`src/rtl/icache_ctrl_pkg.sv`:
```
// rtl/icache_ctrl_pkg.sv - shared geometry and FSM encodings for the instruction cache
package icache_ctrl_pkg;

  // Default geometry; the top exposes these as overridable parameters.
  localparam int ICACHE_DATA_WIDTH = 32;
  localparam int ICACHE_ID_WIDTH   = 4;
  localparam int ICACHE_NUM_LINES  = 16;
  localparam int ICACHE_LINE_WORDS = 4;

  // Address split: {tag, index, offset, 2'b00}
  localparam int ICACHE_OFFSET_W = $clog2(ICACHE_LINE_WORDS);
  localparam int ICACHE_INDEX_W  = $clog2(ICACHE_NUM_LINES);
  localparam int ICACHE_TAG_W    = ICACHE_DATA_WIDTH - ICACHE_INDEX_W - ICACHE_OFFSET_W - 2;

  // Controller states
  localparam logic [1:0] ST_IDLE = 2'd0;
  localparam logic [1:0] ST_FILL = 2'd1;
  localparam logic [1:0] ST_RESP = 2'd2;

endpackage

```
`src/rtl/icache_tag_array.sv`:
```
// rtl/icache_tag_array.sv - valid/tag storage with combinational lookup, flush and fill write
module icache_tag_array
  import icache_ctrl_pkg::*;
#(
  parameter int NUM_LINES = ICACHE_NUM_LINES,
  parameter int TAG_W     = ICACHE_TAG_W,
  parameter int INDEX_W   = $clog2(NUM_LINES)
) (
  input  logic               clk,
  input  logic               reset,
  input  logic [INDEX_W-1:0] lookup_index,
  input  logic [TAG_W-1:0]   lookup_tag,
  output logic               lookup_hit,
  input  logic               flush_clear,
  input  logic               fill_we,
  input  logic [INDEX_W-1:0] fill_index,
  input  logic [TAG_W-1:0]   fill_tag
);

  logic [NUM_LINES-1:0] valid_q;
  logic [TAG_W-1:0]     tag_q [NUM_LINES];

  assign lookup_hit = valid_q[lookup_index] && (tag_q[lookup_index] == lookup_tag);

  // Valid bits: cleared by reset or flush; a completed fill marks its line valid
  always_ff @(posedge clk or negedge reset) begin
    if (!reset) begin
      valid_q <= '0;
    end else if (flush_clear) begin
      valid_q <= '0;
    end else if (fill_we) begin
      valid_q[fill_index] <= 1'b1;
    end
  end

  // Tags carry no reset; they are only meaningful behind a set valid bit
  always_ff @(posedge clk) begin
    if (fill_we) begin
      tag_q[fill_index] <= fill_tag;
    end
  end

endmodule

```
`src/rtl/icache_ctrl.sv`:
```
// rtl/icache_ctrl.sv - direct-mapped blocking instruction cache controller
module icache_ctrl
  import icache_ctrl_pkg::*;
#(
  parameter int DATA_WIDTH = ICACHE_DATA_WIDTH,
  parameter int NUM_LINES  = ICACHE_NUM_LINES,
  parameter int LINE_WORDS = ICACHE_LINE_WORDS,
  parameter int ID_WIDTH   = ICACHE_ID_WIDTH
) (
  input  logic                  clk,
  input  logic                  reset,
  input  logic [DATA_WIDTH-1:0] core_addr_in,
  input  logic [DATA_WIDTH-1:0] core_data_in,
  input  logic                  core_rw_in,
  input  logic [ID_WIDTH-1:0]   core_id_in,
  input  logic                  core_valid_in,
  output logic [DATA_WIDTH-1:0] core_data_out,
  output logic [ID_WIDTH-1:0]   core_id_out,
  output logic                  core_ready_out,
  output logic                  core_stall_out,
  input  logic                  flush_in,
  output logic [DATA_WIDTH-1:0] mem_addr_out,
  output logic                  mem_valid_out,
  input  logic                  mem_ready_in,
  input  logic [DATA_WIDTH-1:0] mem_data_in
);

  localparam int OFFSET_W = $clog2(LINE_WORDS);
  localparam int INDEX_W  = $clog2(NUM_LINES);
  localparam int TAG_W    = DATA_WIDTH - INDEX_W - OFFSET_W - 2;
  localparam logic [OFFSET_W-1:0] LAST_WORD = OFFSET_W'(LINE_WORDS - 1);

  // Incoming address fields
  logic [OFFSET_W-1:0] in_offset;
  logic [INDEX_W-1:0]  in_index;
  logic [TAG_W-1:0]    in_tag;

  assign in_offset = core_addr_in[OFFSET_W+1:2];
  assign in_index  = core_addr_in[OFFSET_W+2 +: INDEX_W];
  assign in_tag    = core_addr_in[DATA_WIDTH-1 -: TAG_W];

  // Write data and the byte-lane bits have no function in a read-only cache
  logic unused_inputs;
  assign unused_inputs = ^{core_data_in, core_addr_in[1:0]};

  // Controller state and the latched request being serviced
  logic [1:0]          state_q;
  logic [TAG_W-1:0]    req_tag_q;
  logic [INDEX_W-1:0]  req_index_q;
  logic [OFFSET_W-1:0] req_offset_q;
  logic [ID_WIDTH-1:0] req_id_q;
  logic [OFFSET_W-1:0] word_cnt_q;
  logic                flush_pend_q;

  logic [DATA_WIDTH-1:0] data_q [NUM_LINES][LINE_WORDS];

  logic tag_hit;
  logic accept;
  logic hit;
  logic miss;
  logic mem_accept;
  logic fill_last;
  logic flush_clear;

  // A flush in the same cycle as a request forces that request down the miss path
  assign accept      = core_valid_in && !core_stall_out && !core_rw_in && (state_q == ST_IDLE);
  assign hit         = accept && tag_hit && !flush_in;
  assign miss        = accept && !(tag_hit && !flush_in);
  assign mem_accept  = (state_q == ST_FILL) && mem_valid_out && mem_ready_in;
  assign fill_last   = mem_accept && (word_cnt_q == LAST_WORD);
  // Flushes seen during a fill are deferred until the response has gone out
  assign flush_clear = ((state_q == ST_IDLE) && flush_in) ||
                       ((state_q == ST_RESP) && (flush_pend_q || flush_in));

  icache_tag_array #(
    .NUM_LINES (NUM_LINES),
    .TAG_W     (TAG_W),
    .INDEX_W   (INDEX_W)
  ) u_tag_array (
    .clk          (clk),
    .reset        (reset),
    .lookup_index (in_index),
    .lookup_tag   (in_tag),
    .lookup_hit   (tag_hit),
    .flush_clear  (flush_clear),
    .fill_we      (fill_last),
    .fill_index   (req_index_q),
    .fill_tag     (req_tag_q)
  );

  // Line data: each accepted fill beat lands in the word selected by the counter
  always_ff @(posedge clk) begin
    if (mem_accept) begin
      data_q[req_index_q][word_cnt_q] <= mem_data_in;
    end
  end

  // Request handling, line fill sequencing and the response pulse
  always_ff @(posedge clk or negedge reset) begin
    if (!reset) begin
      state_q        <= ST_IDLE;
      req_tag_q      <= '0;
      req_index_q    <= '0;
      req_offset_q   <= '0;
      req_id_q       <= '0;
      word_cnt_q     <= '0;
      flush_pend_q   <= 1'b0;
      core_data_out  <= '0;
      core_id_out    <= '0;
      core_ready_out <= 1'b0;
      core_stall_out <= 1'b0;
      mem_addr_out   <= '0;
      mem_valid_out  <= 1'b0;
    end else begin
      core_ready_out <= 1'b0;
      case (state_q)
        ST_IDLE: begin
          if (hit) begin
            core_ready_out <= 1'b1;
            core_data_out  <= data_q[in_index][in_offset];
            core_id_out    <= core_id_in;
          end else if (miss) begin
            state_q        <= ST_FILL;
            core_stall_out <= 1'b1;
            req_tag_q      <= in_tag;
            req_index_q    <= in_index;
            req_offset_q   <= in_offset;
            req_id_q       <= core_id_in;
            word_cnt_q     <= '0;
            mem_addr_out   <= {in_tag, in_index, {OFFSET_W{1'b0}}, 2'b00};
            mem_valid_out  <= 1'b1;
          end
        end
        ST_FILL: begin
          if (flush_in) begin
            flush_pend_q <= 1'b1;
          end
          if (mem_accept) begin
            mem_valid_out <= 1'b0;
            if (word_cnt_q == LAST_WORD) begin
              state_q <= ST_RESP;
            end else begin
              word_cnt_q <= word_cnt_q + OFFSET_W'(1);
            end
          end else if (!mem_valid_out) begin
            mem_valid_out <= 1'b1;
            mem_addr_out  <= {req_tag_q, req_index_q, word_cnt_q, 2'b00};
          end
        end
        ST_RESP: begin
          core_ready_out <= 1'b1;
          core_data_out  <= data_q[req_index_q][req_offset_q];
          core_id_out    <= req_id_q;
          core_stall_out <= 1'b0;
          flush_pend_q   <= 1'b0;
          state_q        <= ST_IDLE;
        end
        default: begin
          state_q        <= ST_IDLE;
          core_stall_out <= 1'b0;
          mem_valid_out  <= 1'b0;
        end
      endcase
    end
  end

endmodule

```
`config.mk`:
```
export PLATFORM = asap7
export DESIGN_NAME = icache_ctrl
export DESIGN_NICKNAME = d
export VERILOG_FILES = /design/src/rtl/icache_ctrl_pkg.sv /design/src/rtl/icache_tag_array.sv /design/src/rtl/icache_ctrl.sv
export SDC_FILE = /design/constraint.sdc
export NUM_CORES = 2
export LEC_CHECK = 0
export BUFFER_PORTS_ARGS = -buffer_cell BUFx2_ASAP7_75t_R
export CORE_MARGIN = 1
export CORE_UTILIZATION = 40
export CORNER = BC
export CTS_BUF_LIST = BUFx8_ASAP7_75t_R
export DETAILED_ROUTE_END_ITERATION = 8
export RECOVER_POWER = 50
export SYNTH_ARGS = -nofsm -noshare
export SYNTH_HDL_FRONTEND = slang
export SYNTH_HIERARCHICAL = 1
export SYNTH_MINIMUM_KEEP_SIZE = 0
export SYNTH_SLANG_ARGS = --single-unit
export TNS_END_PERCENT = 30
```
`constraint.sdc`:
```
# times in ps, capacitances in fF
create_clock -name clk -period 775 [get_ports clk]
set_input_delay 38.75 -clock clk [delete_from_list [all_inputs] [get_ports clk]]
set_output_delay 38.75 -clock clk [all_outputs]
set_load 10 [all_outputs]
```
==> flow_summary.json <==
{
  "post_route_cells_drive_above_1_share_pct": 22.6,
  "worstSetupStartpoint": "req_index_q[1]",
  "drv.max_cap_violation_count": 23,
  "endpoint_arrival_time_on_the_critical_path_ps": 763,
  "ys_dominant_reg_cell": "DFFHQNx1_ASAP7_75t_R",
  "period_share_pct": 84.5,
  "maxClockFrequency_mhz": 1530,
  "clock_edge_transition_at_the_registers_on_the_reported_setup_and_hold_paths_ps": 12,
  "critical_path.cell_chain": "INVx1, AND2x2, AND3x1, BUFx2, NOR2x1, AO21x1",
  "worstHoldPathType": "primary input to flop",
  "r2r_slack_ps": 120,
  "initialDrtViolationCount": 3962,
  "avgRoutedWirePerCell_um": 3.54,
  "finalNetCount": 17267,
  "gp_routability_congestion": 0.581,
  "worst_margin_pin_slew_ps": 487,
  "kind_of_cell_with_the_highest_combined_delay_on_the_critical_path": "buffers and inverters",
  "rsz0062_at_grt": "false",
  "worst-path-stages": 6,
  "max-vdd-ir-drop_uv": 4350,
  "synth.cell_area_um2": 2090,
  "route.layer.m2.wl_um": 24100,
  "setup_tns_ps": 0,
  "wl_um": 64500,
  "clock_tree_from_tritoncts": "built",
  "synthArstFlopShare_pct": 4.85,
  "clkSinkCount": 2556,
  "floorplan.die_area_um2": 5520,
  "portBuffers": 140,
  "maxSlewHeadroom_pct": -52.3,
  "filler_cell_count": 26165,
  "horizontal_extent_of_the_die_um": 74.3,
  "row_count": 267,
  "worstSetupPathType": "flop to flop",
  "run_status": "finished with violations",
  "gr-usage-all-layers_pct": 13.3,
  "clock_tree.buffer_depth": 4,
  "worst_setup_path_end": "data_q[2][87]",
  "synth-seq-cells": 2556,
  "dp.final_hpwl_um": 36300,
  "finalHoldWorstSlack_ps": 11.3,
  "synth_top_area_share_pct": 33.9,
  "die_y_um": 74.3,
  "insertion_delay_ps": 113,
  "cell_with_the_most_instances_after_synthesis": "AO21x1_ASAP7_75t_R",
  "synth_seq_area_share_pct": 36.2,
  "synthesis.area_per_instance_um2": 0.118,
  "fin_util_pct": 40.5,
  "vias_per_cell": 8.85,
  "worst_r2r_startpoint": "req_index_q[1]",
  "initial_core_util_pct": 40.1,
  "cpMaxStageDelayCell": "INVx1_ASAP7_75t_R",
  "routed-via-count": 161099,
  "diodes": 0,
  "antenna_left": 0,
  "postSynthCellCount": 17776,
  "violations": "capacitance limit, slew limit",
  "dr_wl_m4_um": 8310,
  "cts_inserted_buffers": 314,
  "r2r_end": "data_q[2][87]",
  "layoutNonFillerInstCount": 18201,
  "io-pin-count": 177,
  "post-synth-top-area-cell": "DFFHQNx1_ASAP7_75t_R",
  "synth.area.top_cells": "DFFHQNx1_ASAP7_75t_R 34%, AO21x1_ASAP7_75t_R 14%, NOR2x1_ASAP7_75t_R 11%",
  "setup.worst_path.start_class": "flop",
  "total_leakage_power_nw": 1340,
  "coreArea_um2": 5210,
  "drt_first_pass_iters": 5,
  "data_required_time_at_the_worst_endpoint_ps": 883,
  "synth.yosys.warnings": 33,
  "rr_worst_depth": 6,
  "overflow": 0,
  "grt_max_degree": 121,
  "setup-violations-final": 0,
  "via_count_of_the_first_global_routing_pass": 130696,
  "m3_wirelength_um": 30500,
  "residual_drc_count": 0,
  "synth.top_cells.by_count": "3319 x AO21x1_ASAP7_75t_R, 2538 x NOR2x1_ASAP7_75t_R, 2432 x DFFHQNx1_ASAP7_75t_R, 1914 x NAND2x1_ASAP7_75t_R, 1871 x OA211x2_ASAP7_75t_R",
  "post-route-min-period_ps": 655,
  "cts.root.buffer_cell": "BUFx8_ASAP7_75t_R",
  "final_skew_ps": 9.32,
  "netlist-cell-type-count": 43,
  "worstSetupEndpointType": "flop",
  "setup_slack_ps": 120,
  "numPlacedInstances": 17360,
  "max_stage_delay_ps": 163,
  "final-max-slew-violation-count": 1101,
  "critPathMaxFanout": 36,
  "grt_pass1_wl_um": 88400,
  "timing_hold_violations_final": 0,
  "area.growth.synth_to_final_pct": 1.06,
  "pre_cts_slack_ps": 165,
  "cellPowerDensity_nw_per_um2": 12000,
  "htree_levels": 5,
  "critical_path_buffers_and_inverters": 2
}
## per-stage QoR
stage / cell area, µm² / total power [mW]
2_1_floorplan: 2100 / 19.7
3_3_place_gp: 2020 / 20.9
3_5_place_dp: 2020 / 20.9
4_1_cts: 2110 / 25.1
5_1_grt: 2110 / 26.0
6_report: 2110 / 25.4
## cells by family after synthesis
logic type,count (synthesis),share of synthesized area (%)
other,3,0.00628
AND/OR/NAND/NOR,5971,25.1
XOR/XNOR,25,0.192
buffers and inverters,3309,10.1
flip-flops,2556,36.2
AO/OA/AOI/OAI,5912,28.3
## where the power goes
| part | internal (mW) | total, mW | switching (mW) | leakage (nW) |
|---|---|---|---|---|
| registers | 8.17 | 9.87 | 1.71 | 330 |
| logic | 6.00 | 11.3 | 5.28 | 950 |
| clock network | 2.26 | 4.22 | 1.96 | 62.1 |
| total | 16.4 | 25.4 | 8.94 | 1340 |
## cell usage in the layout (no fill, tap or decap), types with 6 or more instances in the layout
cell,netlist,final
AO21x1_ASAP7_75t_R,3319,3319
NOR2x1_ASAP7_75t_R,2538,2537
DFFHQNx1_ASAP7_75t_R,2432,2432
NAND2x1_ASAP7_75t_R,1914,1914
OA211x2_ASAP7_75t_R,1871,1871
INVx1_ASAP7_75t_R,1546,1675
OR3x1_ASAP7_75t_R,548,548
BUFx2_ASAP7_75t_R,1279,481
AND2x2_ASAP7_75t_R,390,388
BUFx8_ASAP7_75t_R,0,383
OA21x2_ASAP7_75t_R,364,364
AND3x1_ASAP7_75t_R,325,321
BUFx3_ASAP7_75t_R,318,129
DFFASRHQNx1_ASAP7_75t_R,124,124
TIEHIx1_ASAP7_75t_R,2,124
OR2x2_ASAP7_75t_R,105,105
OR4x1_ASAP7_75t_R,104,104
AOI21x1_ASAP7_75t_R,89,89
OAI21x1_ASAP7_75t_R,88,88
BUFx6f_ASAP7_75t_R,115,87
AO221x1_ASAP7_75t_R,78,78
AO32x1_ASAP7_75t_R,34,34
AND4x1_ASAP7_75t_R,28,28
AO33x2_ASAP7_75t_R,21,21
XNOR2x2_ASAP7_75t_R,20,20
INVx2_ASAP7_75t_R,5,19
INVx3_ASAP7_75t_R,0,14
OA33x2_ASAP7_75t_R,12,12
AOI211x1_ASAP7_75t_R,10,10
INVx4_ASAP7_75t_R,0,8
AO22x1_ASAP7_75t_R,7,7
OR5x1_ASAP7_75t_R,6,6
## how the worst min path moves through the flow
stage                                 from          endpoint  slack (ps)  cells past startpoint
after CTS                 core_addr_in[18]  mem_addr_out[18]         0.2                      9
after detailed placement  mem_addr_out[13]  mem_addr_out[13]          40                      1
final                       mem_data_in[3]     data_q[3][67]          11                      2
after floorplan                      reset  core_data_out[0]          22                      0
after global routing        mem_data_in[3]     data_q[3][67]          10                      2
after global placement    mem_addr_out[27]  mem_addr_out[27]          39                      1
## metal layers
layer  global-route usage [%]  vias up  share of wire [%]
M3                       27.1    11542                 47
M5                       2.12       15                2.4
M7                          0        -                  0
M6                          0        2              0.017
M1                          -    58232                  -
M2                       31.9    90348                 37
M4                       3.71      960                 13
## worst register-to-register path, delay by kind of cell, from the launching register on
family / cells / stage delay, ps
buf+inv: 2 / 270
flops: 1 / 95
simple gates: 3 / 266
compound gates: 1 / 20
## sequential cells by signal, indices dropped and copies added, names as in the netlist, 16 cells and up
signal,flops
mem_addr_out,30
core_data_out,32
u_tag_array/tag_q,384
u_tag_array/valid_q,16
data_q,2048
req_tag_q,24
## cell type report
class                           instances  area (µm²)  area share [%]
Timing Repair Buffer                  704        60.6            2.87
Multi-Input combinational cell      11908        1120            53.1
Clock inverter                        173        9.51           0.450
Tap cell                              803        23.4            1.11
Clock buffer                          380        66.5            3.15
Tie cell                              126        5.51           0.261
Inverter                             1551        68.2            3.23
Sequential cell                      2556         756            35.8
## repair_timing
action,CTS,global route
hold endpoints to repair,1228,0
setup buffers,0,0
resized for setup,0,0
hold buffers,285,0
(Power assumes the default switching activity.)
